[src/rtl/vji_pkg.sv]
// Shared IR codes, IR type and STAT field layout for the virtual-JTAG DSKY bridge.
// Constants and helpers only; no latency or backpressure of its own.
package vji_pkg;

    typedef logic [2:0] vji_ir_t;

    localparam vji_ir_t IR_SEL  = 3'b001;
    localparam vji_ir_t IR_POP  = 3'b010;
    localparam vji_ir_t IR_KEY  = 3'b011;
    localparam vji_ir_t IR_STAT = 3'b100;
    localparam vji_ir_t IR_NOP  = 3'b111;

    localparam int PAR_CNT_W    = 8;
    localparam int STAT_CNT_OFS = 0;

    // The STAT word is {par_err_cnt, key_ovf, key_count} packed from bit 0 upward.
    function automatic int stat_ovf_ofs(input int cnt_w);
        return STAT_CNT_OFS + cnt_w;
    endfunction

    function automatic int stat_par_ofs(input int cnt_w);
        return stat_ovf_ofs(cnt_w) + 1;
    endfunction

    // Unlisted IR codes behave as NOP, so only the four real instructions shift.
    function automatic logic ir_shifts(input vji_ir_t ir);
        return (ir == IR_SEL) || (ir == IR_POP) || (ir == IR_KEY) || (ir == IR_STAT);
    endfunction

endpackage

[src/rtl/vji_key_fifo.sv]
// Keycode FIFO with occupancy count; head reads 0 when empty.
// Head is visible the cycle after a push; a push when full is dropped unless a pop shares the cycle.
module vji_key_fifo #(
    parameter int KEY_W     = 5,
    parameter int KEY_DEPTH = 4
) (
    input  logic                               clk,
    input  logic                               reset_n,
    input  logic                               push,
    input  logic [KEY_W-1:0]                   push_data,
    input  logic                               pop,
    output logic [KEY_W-1:0]                   head,
    output logic                               empty,
    output logic [$clog2(KEY_DEPTH+1)-1:0]     count,
    output logic                               drop
);

    localparam int PTR_W = (KEY_DEPTH > 1) ? $clog2(KEY_DEPTH) : 1;
    localparam int CNT_W = $clog2(KEY_DEPTH + 1);

    logic [KEY_W-1:0] mem [KEY_DEPTH];
    logic [PTR_W-1:0] wr_ptr;
    logic [PTR_W-1:0] rd_ptr;
    logic             full;
    logic             pop_en;
    logic             push_en;

    assign empty   = (count == '0);
    assign full    = (count == CNT_W'(KEY_DEPTH));
    assign pop_en  = pop & ~empty;
    // A pop in the same cycle frees the slot, so a full FIFO can still accept the push.
    assign push_en = push & (~full | pop_en);
    assign drop    = push & full & ~pop_en;
    assign head    = empty ? '0 : mem[rd_ptr];

    always_ff @(posedge clk or negedge reset_n) begin
        if (!reset_n) begin
            wr_ptr <= '0;
            rd_ptr <= '0;
            count  <= '0;
        end else begin
            if (push_en) wr_ptr <= wr_ptr + PTR_W'(1);
            if (pop_en)  rd_ptr <= rd_ptr + PTR_W'(1);
            case ({push_en, pop_en})
                2'b10:   count <= count + CNT_W'(1);
                2'b01:   count <= count - CNT_W'(1);
                default: count <= count;
            endcase
        end
    end

    always_ff @(posedge clk) begin
        if (push_en) mem[wr_ptr] <= push_data;
    end

endmodule

[src/rtl/vji_dsky_bridge.sv]
// Virtual-JTAG DSKY bridge: tap signals oversampled in clk; select/test, read-back and key FIFO (VJI_KEY_PARITY_EN adds key parity).
// tdo follows a tck edge within 4 clk; key FIFO pops on key_valid & key_ready and drops pushes when full.
module vji_dsky_bridge #(
    parameter int DATA_W    = 8,
    parameter int SEL_W     = 4,
    parameter int KEY_W     = 5,
    parameter int KEY_DEPTH = 4,
    parameter int N_RD      = 1
) (
    input  logic                           clk,
    input  logic                           reset_n,
    input  logic                           tck,
    input  logic                           tdi,
    input  logic [2:0]                     ir_in,
    input  logic                           cdr,
    input  logic                           sdr,
    input  logic                           udr,
    output logic                           tdo,
    input  logic [N_RD*DATA_W-1:0]         rd_data,
    output logic [SEL_W-1:0]               sel_out,
    output logic                           test_out,
    output logic [KEY_W-1:0]               key_data,
    output logic                           key_valid,
    input  logic                           key_ready,
    output logic                           key_ovf,
    output logic [$clog2(KEY_DEPTH+1)-1:0] key_count
);

    import vji_pkg::*;

    localparam int CNT_W   = $clog2(KEY_DEPTH + 1);
    localparam int OVF_OFS = stat_ovf_ofs(CNT_W);
`ifdef VJI_KEY_PARITY_EN
    localparam int STAT_W  = stat_par_ofs(CNT_W) + PAR_CNT_W;
`else
    localparam int STAT_W  = OVF_OFS + 1;
`endif
    localparam int SYNC_W  = 8;

    logic [SYNC_W-1:0] sync_q1;
    logic [SYNC_W-1:0] sync_q2;
    logic              tck_s, tdi_s, cdr_s, sdr_s, udr_s;
    vji_ir_t           ir_s;
    logic              tck_d, udr_d;
    logic              tck_rise, udr_rise;

    logic [DATA_W-1:0]        shreg;
    logic [DATA_W-1:0]        rd_sel;
    logic [STAT_W-1:0]        stat_raw;
    logic [STAT_W+DATA_W-1:0] stat_ext;
    logic [DATA_W-1:0]        stat_vec;
    logic                     stat_capture;
    logic                     key_push;
    logic                     key_drop;

    // All tap inputs share one two-stage chain so they stay aligned with the sampled tck.
    always_ff @(posedge clk or negedge reset_n) begin
        if (!reset_n) begin
            sync_q1 <= '0;
            sync_q2 <= '0;
            tck_d   <= 1'b0;
            udr_d   <= 1'b0;
        end else begin
            sync_q1 <= {tck, tdi, cdr, sdr, udr, ir_in};
            sync_q2 <= sync_q1;
            tck_d   <= tck_s;
            udr_d   <= udr_s;
        end
    end

    assign {tck_s, tdi_s, cdr_s, sdr_s, udr_s, ir_s} = sync_q2;
    assign tck_rise = tck_s & ~tck_d;
    assign udr_rise = udr_s & ~udr_d;

    always_comb begin
        rd_sel = '0;
        for (int k = 0; k < N_RD; k++) begin
            if (int'(sel_out) == k) rd_sel = rd_data[k*DATA_W +: DATA_W];
        end
    end

`ifdef VJI_KEY_PARITY_EN
    logic                 key_par_ok;
    logic                 par_err;
    logic [PAR_CNT_W-1:0] par_err_cnt;

    // Odd parity: the keycode plus its parity bit must hold an odd number of ones.
    assign key_par_ok = ^shreg[KEY_W:0];
    assign key_push   = udr_rise & (ir_s == IR_KEY) & key_par_ok;
    assign par_err    = udr_rise & (ir_s == IR_KEY) & ~key_par_ok;

    always_ff @(posedge clk or negedge reset_n) begin
        if (!reset_n) begin
            par_err_cnt <= '0;
        end else if (stat_capture) begin
            par_err_cnt <= par_err ? PAR_CNT_W'(1) : '0;
        end else if (par_err && (par_err_cnt != '1)) begin
            par_err_cnt <= par_err_cnt + PAR_CNT_W'(1);
        end
    end
`else
    assign key_push = udr_rise & (ir_s == IR_KEY);
`endif

    always_comb begin
        stat_raw = '0;
        stat_raw[STAT_CNT_OFS +: CNT_W] = key_count;
        stat_raw[OVF_OFS] = key_ovf;
`ifdef VJI_KEY_PARITY_EN
        stat_raw[stat_par_ofs(CNT_W) +: PAR_CNT_W] = par_err_cnt;
`endif
    end

    // Pad then slice so the status word is zero-extended or truncated to DATA_W alike.
    assign stat_ext     = {{DATA_W{1'b0}}, stat_raw};
    assign stat_vec     = stat_ext[DATA_W-1:0];
    assign stat_capture = tck_rise & cdr_s & (ir_s == IR_STAT);

    always_ff @(posedge clk or negedge reset_n) begin
        if (!reset_n) begin
            shreg <= '0;
        end else if (tck_rise) begin
            if (cdr_s) begin
                if (ir_s == IR_POP)       shreg <= rd_sel;
                else if (ir_s == IR_STAT) shreg <= stat_vec;
            end else if (sdr_s && ir_shifts(ir_s)) begin
                shreg <= {tdi_s, shreg[DATA_W-1:1]};
            end
        end
    end

    always_ff @(posedge clk or negedge reset_n) begin
        if (!reset_n) begin
            tdo      <= 1'b0;
            sel_out  <= '0;
            test_out <= 1'b0;
            key_ovf  <= 1'b0;
        end else begin
            tdo <= shreg[0];
            if (udr_rise && (ir_s == IR_SEL)) begin
                sel_out  <= shreg[SEL_W-1:0];
                test_out <= shreg[DATA_W-1];
            end
            // A drop in the capture cycle wins so an overflow is never lost to read-clear.
            if (key_drop)          key_ovf <= 1'b1;
            else if (stat_capture) key_ovf <= 1'b0;
        end
    end

    logic fifo_empty;

    vji_key_fifo #(
        .KEY_W     (KEY_W),
        .KEY_DEPTH (KEY_DEPTH)
    ) u_key_fifo (
        .clk       (clk),
        .reset_n   (reset_n),
        .push      (key_push),
        .push_data (shreg[KEY_W-1:0]),
        .pop       (key_ready),
        .head      (key_data),
        .empty     (fifo_empty),
        .count     (key_count),
        .drop      (key_drop)
    );

    assign key_valid = ~fifo_empty;

endmodule

[config.mk]
export PLATFORM = asap7
export DESIGN_NAME = vji_dsky_bridge
export DESIGN_NICKNAME = d
export VERILOG_FILES = /design/src/rtl/vji_pkg.sv /design/src/rtl/vji_key_fifo.sv /design/src/rtl/vji_dsky_bridge.sv
export SDC_FILE = /design/constraint.sdc
export NUM_CORES = 1
export LEC_CHECK = 0
export BUFFER_PORTS_ARGS = -buffer_cell BUFx2_ASAP7_75t_R
export CAP_MARGIN = 20
export CORE_MARGIN = 1
export CORE_UTILIZATION = 59
export CORNER = BC
export DETAILED_ROUTE_END_ITERATION = 12
export GPL_ROUTABILITY_DRIVEN = 0
export GPL_TIMING_DRIVEN = 0
export PLACE_DENSITY = 0.82
export SYNTH_ARGS = -nofsm -noshare
export SYNTH_HDL_FRONTEND = slang
export SYNTH_SLANG_ARGS = --single-unit
[constraint.sdc]
# times in ps, capacitances in fF
create_clock -name clk -period 205 [get_ports clk]
set_input_delay 20.5 -clock clk [delete_from_list [all_inputs] [get_ports clk]]
set_output_delay 20.5 -clock clk [all_outputs]
set_load 0.5 [all_outputs]
==> impl_metrics.py, run 1 <==
metrics = {
    "floorplanning": {
        "ios": 35,
        "fp-row-count": 30,
        "die_x_um": 10.4,
        "die_area_um2": 108,
        "start_util_pct": 61.7,
        "dieHeight_um": 10.4,
        "coreArea_um2": 67.4,
    },
    "final_layout": {
        "seqCellArea_um2": 21.0,
        "final_common_cell": "BUFx2",
        "design_area_um2": 51.7,
        "drive_gt1_share_pct": 39.8,
        "nFillCells": 330,
        "final_cell_mix": "BUFx2, INVx1, DFFASRHQNx1, TIEHIx1, OA21x2",
        "nets": 419,
        "antennaDiodeCount": 0,
        "multiInputGateArea_um2": 16.7,
        "syn_to_final_growth_pct": 24.4,
    },
    "yosys": {
        "postSynthAreaPerCell_um2": 0.146,
        "synth_seq_cells": 60,
        "ys_warn_count": 1,
        "yosysUniqueCellTypes": 35,
        "netlist_area_um2": 41.6,
        "synthCells": 284,
        "seq_area_frac_synth_pct": 50.5,
    },
    "clock_network": {
        "cts_buffers": 9,
        "cts.sinks": 60,
        "htreeDepth": 3,
        "clk_latency_ps": 45,
        "cts_root_buffer": "BUFx2",
        "cts_tree": "done",
        "path_clk_slew_ps": 22,
        "cts_buffer_depth": 2,
    },
    "drt": {
        "drt_wl_total_um": 772,
        "dr_wl_m4_um": 69,
        "wl_m3_um": 415,
        "drt-vias-per-instance": 6.57,
        "via_count": 3056,
        "drtIter0Drc": 47,
        "wl_m2_um": 267,
        "routedWlPerCell_um": 1.66,
        "drt_pass1_iterations": 4,
        "ant_nets": 0,
        "drc_errors": 0,
    },
    "placed_design": {
        "pre_cts_ws_ps": 18.5,
        "port_buffers": 33,
        "dp_hpwl_um": 543,
        "place_area_um2": 47.4,
    },
    "sta": {
        "finalCritPeriodShare_pct": 98.8,
        "slew_headroom_pct": 57.4,
        "setup_viol": 0,
        "grt_setup_unrepaired": "yes",
        "post-route-min-period_ps": 203,
        "final-hold-violation-count": 0,
        "fin_tns_setup_ps": 0,
        "worstMarginPinSlew_ps": 136,
        "setup_slack_ps": 2.48,
        "fmax_mhz": 4940,
        "clock_skew_ps": 3.73,
        "drv_slew": 0,
    },
    "critical_path": {
        "crit_type": "reg2out",
        "crit_path_max_fanout": 10,
        "r2r_slack_ps": 20,
        "startpoint_type": "flip-flop",
        "cp.arrival_ps": 182,
        "cp-end-kind": "output port",
        "cp.required_ps": 185,
    },
    "global_routing": {
        "grt_pass1_wl_um": 1240,
        "grt.overflow.total": 0,
        "grt_max_degree": 41,
        "track_usage_pct": 8.91,
        "grt_pass1_vias": 2806,
    },
    "job": {
        "cap_violations": 0,
    },
    "outcome": {
        "status": "finished, final reports clean",
    },
    "power": {
        "powerDensity_nw_per_um2": 27300,
        "peakVddDrop_uv": 6180,
        "cellLeakagePower_uw": 0.0267,
    },
    "worst_hold_path": {
        "hold_class": "in2reg",
    },
}
-- Yosys cell counts, drive strengths merged --
master / number / area (um2)
AO21: 7 / 0.612
NOR2: 2 / 0.175
AND3: 2 / 0.175
BUF: 15 / 1.46
OR5: 6 / 0.700
TIEHI: 1 / 0.0437
OA211: 15 / 1.75
OA21: 24 / 2.45
INV: 53 / 2.38
AND5: 3 / 0.350
OA222: 1 / 0.175
AND2: 11 / 0.962
AOI221: 1 / 0.204
AO32: 1 / 0.117
AO22: 8 / 1.05
AND4: 18 / 1.88
AO221: 4 / 0.583
NAND2: 20 / 1.75
OR2: 1 / 0.117
OR4: 9 / 0.948
DFFHQN: 20 / 5.83
AOI21: 14 / 1.63
XNOR2: 2 / 0.335
OR3: 3 / 0.292
DFFASRHQN: 40 / 15.2
OAI22: 1 / 0.146
AOI22: 2 / 0.292
-- registers in the layout, summed over array words and instances (netlist names), 2 cells and up --
| signal | cells |
|---|---|
| u_key_fifo.rd_ptr | 2 |
| sync_q1 | 8 |
| u_key_fifo.count | 3 |
| u_key_fifo.mem | 20 |
| u_key_fifo.wr_ptr | 2 |
| sel_out | 4 |
| shreg | 8 |
| sync_q2 | 8 |
-- per-layer routing --
layer | GRT usage [%] | part of all wire, % | vias to the layer above
M1 | - | - | 1182
M2 | 17.9 | 35 | 1676
M3 | 19.5 | 54 | 175
M4 | 3.25 | 8.9 | 23
M5 | 2.54 | 2.6 | 0
M6 | 0 | 0 | 0
M7 | 0 | 0 | -
-- cells by family (layout without fill, tap and decap cells) --
kind of cell / after synthesis / after routing / synth area share, %
flops: 60 / 60 / 50.5
buf+inv: 68 / 150 / 9.22
xor+xnor: 2 / 2 / 0.807
simple gates: 75 / 75 / 17.7
other cells: 1 / 40 / 0.105
compound gates: 78 / 78 / 21.7
-- power breakdown --
group	internal, uW	switching [uW]	leakage [uW]
combinational	248	219	0.0179
sequential	552	68.3	0.00762
clock	164	162	0.00122
-- stage by stage --
step           total power [uW]  utilization (%)  std cells  hold slack, ps
2_1_floorplan               982                -        323            3.60
3_3_place_gp               1060             70.4        416            21.5
3_5_place_dp               1070             70.4        416            21.6
4_1_cts                    1400             76.4        463           0.996
5_1_grt                    1460             76.8        465           0.350
6_report                   1410             76.8        465            2.53
-- final cells by class --
type,instances,area share (%)
Multi-Input combinational cell,155,32.3
Buffer,14,2.85
Clock buffer,14,2.79
Tie cell,40,3.38
Inverter,53,4.68
Sequential cell,60,40.6
Tap cell,60,3.38
Timing Repair Buffer,67,9.72
Clock inverter,2,0.338
-- repair_timing --
item,4_1_cts,5_1_grt
hold buffers,26,0
resized for setup,5,5
endpoints found under the setup margin,6,5
cloned,0,0
pin swaps,0,0
endpoints found under the hold margin,23,0
setup buffers,5,3
-- final timing paths --
| path | endpoint | startpoint | cells after the start |
|---|---|---|---|
| min | shreg[0] | rd_data[0] | 3 |
| min in group asynchronous | u_key_fifo.rd_ptr[0] | reset_n | 2 |
| max reg2reg | u_key_fifo.count[2] | sync_q2[2] | 7 |
| max | key_data[3] | u_key_fifo.rd_ptr[1] | 5 |
| min reg2reg | sync_q2[4] | sync_q1[4] | 1 |
| max in group asynchronous | sync_q1[2] | reset_n | 2 |
-- worst max-delay path, stage by stage, from the launching register on --
cell and delay [ps]:
DFFASRHQNx1 52, BUFx6f 20, NAND2x1 7, OA211x2 26, OA21x2 17, BUFx2 12
Note: power is estimated with default switching activity, not from simulation.
==> run 2: changes to the inputs <==
PLACE_DENSITY = not set   (was 0.82)
PLACE_DENSITY_LB_ADDON = 0.08   (was not set)
==> impl_metrics.py, run 2 (synthesized netlist as in run 1, its figures left out) <==
metrics = {
    "floorplanning": {
        "ios": 35,
        "start_util_pct": 61.7,
        "dieHeight_um": 10.4,
        "die_x_um": 10.4,
        "coreArea_um2": 67.4,
        "die_area_um2": 108,
        "fp-row-count": 30,
    },
    "clock_network": {
        "cts_tree": "done",
        "cts.sinks": 60,
        "cts_root_buffer": "BUFx2",
        "htreeDepth": 3,
        "clk_latency_ps": 45,
        "cts_buffers": 9,
        "cts_buffer_depth": 2,
        "path_clk_slew_ps": 23,
    },
    "power": {
        "powerDensity_nw_per_um2": 26900,
        "peakVddDrop_uv": 6000,
        "cellLeakagePower_uw": 0.0270,
    },
    "drt": {
        "drt_wl_total_um": 779,
        "drt_pass1_iterations": 4,
        "wl_m2_um": 284,
        "drtIter0Drc": 53,
        "drt-vias-per-instance": 6.35,
        "routedWlPerCell_um": 1.66,
        "via_count": 2976,
        "top_layer_used": "M5",
        "wl_m3_um": 401,
        "dr_wl_m4_um": 66,
        "ant_nets": 0,
        "drc_errors": 0,
    },
    "worst_hold_path": {
        "hold_class": "in2reg",
    },
    "sta": {
        "fin_hold_ws_ps": 2.62,
        "setup_viol": 0,
        "setup_slack_ps": 4.34,
        "fmax_mhz": 4980,
        "slew_headroom_pct": 61.1,
        "post-route-min-period_ps": 201,
        "final-hold-violation-count": 0,
        "drv_slew": 0,
        "grt_setup_unrepaired": "yes",
        "worstMarginPinSlew_ps": 124,
        "finalCritPeriodShare_pct": 97.9,
        "clock_skew_ps": 4.03,
    },
    "global_routing": {
        "grt.overflow.total": 0,
        "track_usage_pct": 9.18,
        "grt_pass1_vias": 2839,
        "grt_max_degree": 41,
        "grt_pass1_wl_um": 1280,
    },
    "placed_design": {
        "pre_cts_ws_ps": 16.7,
        "dp.cells": 416,
        "port_buffers": 33,
        "dp_hpwl_um": 557,
    },
    "final_layout": {
        "syn_to_final_growth_pct": 25.0,
        "final_util_pct": 77.2,
        "largest_reg_flops": 20,
        "nFillCells": 348,
        "regMostFlops": "u_key_fifo.mem",
        "antennaDiodeCount": 0,
        "instances_no_fill": 469,
        "nets": 423,
        "drive_gt1_share_pct": 40.3,
        "final_common_cell": "BUFx2",
        "seqCellArea_um2": 21.0,
        "multiInputGateArea_um2": 16.7,
        "final_cell_mix": "BUFx2, INVx1, DFFASRHQNx1, TIEHIx1, OA21x2",
    },
    "critical_path": {
        "cp.arrival_ps": 180,
        "startpoint_type": "flip-flop",
        "cp.required_ps": 185,
        "cp-end-kind": "output port",
        "crit_type": "reg2out",
        "r2r_slack_ps": 18,
        "crit_path_max_fanout": 10,
    },
    "job": {
        "cap_violations": 0,
    },
    "outcome": {
        "status": "finished, final reports clean",
    },
}
-- run 2: per-layer routing --
metal	up-vias	track usage, %
M1	1189	-
M2	1591	19.4
M3	162	19.1
M4	34	2.99
M5	0	3.23
M6	0	0
M7	-	0
-- run 2: area by class of cell --
class,count,area share (%)
buffer,14,2.83
clock buffer,13,2.52
clock inverter,3,0.421
inverter,53,4.66
multi-input combinational,155,32.1
sequential,60,40.4
tap,60,3.37
tie,40,3.37
timing repair buffer,71,10.3
-- run 2: repair_timing --
| action | CTS | global route |
|---|---|---|
| setup buffers | 5 | 8 |
| resized for setup | 4 | 5 |
| endpoints found under the hold margin | 27 | 0 |
| pin swaps | 0 | 2 |
| hold buffers | 26 | 0 |
| setup endpoints to repair | 6 | 5 |
-- run 2: where the power goes --
group / internal (uW) / switching (uW) / leakage [uW]
sequential: 552 / 68.0 / 0.00762
combinational: 248 / 218 / 0.0183
clock: 148 / 163 / 0.00111
total: 948 / 449 / 0.0270
-- run 2: worst paths after layout --
path / start / to / cells past startpoint
max: u_key_fifo.rd_ptr[1] / key_data[3] / 5
min: rd_data[3] / shreg[3] / 3
max reg2reg: sync_q2[2] / u_key_fifo.mem[0][1] / 6
min reg2reg: sync_q1[7] / sync_q2[7] / 1
max in group asynchronous: reset_n / sel_out[2] / 2
min in group asynchronous: reset_n / u_key_fifo.count[1] / 2
-- run 2: per-stage QoR --
stage	instance area, um2	power (uW)	setup TNS [ps]
finish	52.0	1400	0
floorplan	43.3	982	0
global route	52.0	1440	-10.3
detailed placement	47.4	1070	0
global placement	47.4	1060	0
CTS	51.4	1390	0
-- run 2: worst max-delay path: stages (launching register included) --
cell	delay [ps]
DFFASRHQNx1	51
BUFx6f	20
NAND2x1	7
OA211x2	26
OA21x2	17
BUFx2	12
==> run 3: changes to the inputs <==
CORE_UTILIZATION = 60   (was 59)
CTS_BUF_LIST = BUFx2_ASAP7_75t_R   (was not set)
==> impl_metrics.py, run 3 (synthesized netlist as in run 1, its figures left out) <==
metrics = {
    "critical_path": {
        "crit_path_max_fanout": 10,
        "slowest_delay_ps": 51,
        "cp-end-kind": "output port",
        "crit_buf_inv": 2,
        "cp_top_family": "flip-flops",
        "crit_type": "reg2out",
        "cp.required_ps": 185,
        "cp.arrival_ps": 180,
        "critPathSlowestCell": "DFFASRHQNx1",
        "startpoint_type": "flip-flop",
        "cp_cell_sequence": "BUFx6f, NAND2x1, OA211x2, OA21x2, BUFx2",
    },
    "clock_network": {
        "cts_buffer_depth": 2,
        "cts_tree": "done",
        "cts_buffers": 9,
        "clk_latency_ps": 45,
        "path_clk_slew_ps": 22,
        "htreeDepth": 3,
        "cts_root_buffer": "BUFx2",
        "cts.sinks": 60,
    },
    "placed_design": {
        "dp_hpwl_um": 554,
        "port_buffers": 33,
        "place_area_um2": 47.4,
    },
    "drt": {
        "via_count": 3033,
        "drc_errors": 0,
        "drt_pass1_iterations": 4,
        "ant_nets": 0,
        "wl_m3_um": 402,
        "dr_wl_m4_um": 76,
        "drt_wl_total_um": 783,
        "drtIter0Drc": 46,
        "drt-vias-per-instance": 6.47,
        "wl_m2_um": 276,
        "routedWlPerCell_um": 1.67,
    },
    "final_layout": {
        "nets": 423,
        "drive_gt1_share_pct": 40.1,
        "syn_to_final_growth_pct": 23.9,
        "final_common_cell": "BUFx2",
        "design_area_um2": 51.5,
        "largest_reg_flops": 20,
        "final_cell_mix": "BUFx2, INVx1, DFFASRHQNx1, TIEHIx1, OA21x2",
        "regMostFlops": "u_key_fifo.mem",
        "antennaDiodeCount": 0,
        "nFillCells": 331,
    },
    "global_routing": {
        "grt_max_degree": 41,
        "grt_pass1_wl_um": 1240,
        "track_usage_pct": 9.10,
        "grt.overflow.total": 0,
        "grt_pass1_vias": 2746,
    },
    "job": {
        "cap_violations": 0,
    },
    "power": {
        "power_frac_seq_pct": 46.8,
        "p_comb_share_pct": 35.5,
        "power.total_uw": 1330,
        "p_switching_uw": 450,
        "powerDensity_nw_per_um2": 25800,
        "peakVddDrop_uv": 6480,
        "internal_power_uw": 878,
        "swShare_pct": 33.9,
        "p_clk_share_pct": 17.7,
        "cellLeakagePower_uw": 0.0263,
    },
    "sta": {
        "worstMarginPinSlew_ps": 128,
        "grt_setup_unrepaired": "yes",
        "drv_slew": 0,
        "fmax_mhz": 4980,
        "post-route-min-period_ps": 201,
        "slew_headroom_pct": 59.9,
        "setup_viol": 0,
        "clock_skew_ps": 3.97,
        "final-hold-violation-count": 0,
        "finalCritPeriodShare_pct": 98.0,
    },
    "floorplanning": {
        "die_x_um": 10.3,
        "coreArea_um2": 66.9,
        "die_area_um2": 107,
        "fp-row-count": 30,
        "dieHeight_um": 10.3,
        "start_util_pct": 62.1,
        "ios": 35,
    },
    "outcome": {
        "status": "finished, final reports clean",
    },
    "worst_hold_path": {
        "hold_class": "in2reg",
    },
}
-- run 3: changes by cell type in the layout (fill, tap and decap cells not counted) --
cell and delta:
INVx1 +1, BUFx12 -1, BUFx8 -2, BUFx3 -4, BUFx2 +4, INVx2 +3, INVx3 -1
-- run 3: path summary, 6_finish.rpt --
kind / cells after the start / endpoint / slack (ps) / start
worst max-delay path: 5 / key_data[1] / 4 / u_key_fifo.rd_ptr[1]
worst min-delay path: 3 / shreg[2] / 3 / rd_data[2]
worst max register to register: 6 / u_key_fifo.mem[2][4] / 19 / sync_q2[2]
worst min register to register: 1 / sync_q2[3] / 32 / sync_q1[3]
max in group asynchronous: 2 / test_out / 170 / reset_n
min in group asynchronous: 2 / sync_q1[2] / 5 / reset_n
-- run 3: timing repair --
action | CTS | global route
setup buffers | 7 | 2
hold buffers | 26 | 3
resized for setup | 6 | 2
setup endpoints to repair | 6 | 5
endpoints found under the hold margin | 29 | 3
-- run 3: final cells by class --
class	count	area, um2	share of cell area (%)
tie	40	1.75	3.40
buffer	14	1.47	2.86
inverter	53	2.42	4.70
multi-input combinational	155	16.7	32.4
clock inverter	6	0.365	0.708
tap	60	1.75	3.40
clock buffer	10	0.729	1.42
sequential	60	21.0	40.8
timing repair buffer	71	5.31	10.3
-- run 3: power by group through the flow --
stage	combinational, uW	sequential (uW)	clock [uW]
2_1_floorplan	355	627	0
3_3_place_gp	426	635	0
3_5_place_dp	431	638	0
4_1_cts	465	620	235
5_1_grt	492	628	250
6_report	471	621	236
-- run 3: metal layers --
layer / share of wire, % / up-vias / global-route usage (%)
M5: 3.4 / 0 / 3.54
M1: - / 1189 / -
M4: 9.7 / 31 / 3.07
M2: 35 / 1637 / 19.1
M6: 0 / 0 / 0
M7: 0 / - / 0
M3: 51 / 176 / 18.7
-- run 3: worst register-to-register path, stage by stage, from the launching register on --
cell and delay, ps:
DFFASRHQNx1 45, BUFx6f 18, INVx4 7, OR5x1 34, BUFx6f 17, OR4x2 43, AOI21x1 12
-- run 3: stage by stage --
step	TNS, ps	utilization (%)	setup slack [ps]	cells	hold WS [ps]
final	0	76.9	4.12	469	3.18
after global routing	-13.0	76.9	-3.18	469	0.248
after CTS	0	76.4	1.71	465	0.827
after detailed placement	0	70.9	17.3	416	21.6
after global placement	0	70.9	20.1	416	21.6
after floorplan	0	-	28.1	323	3.60
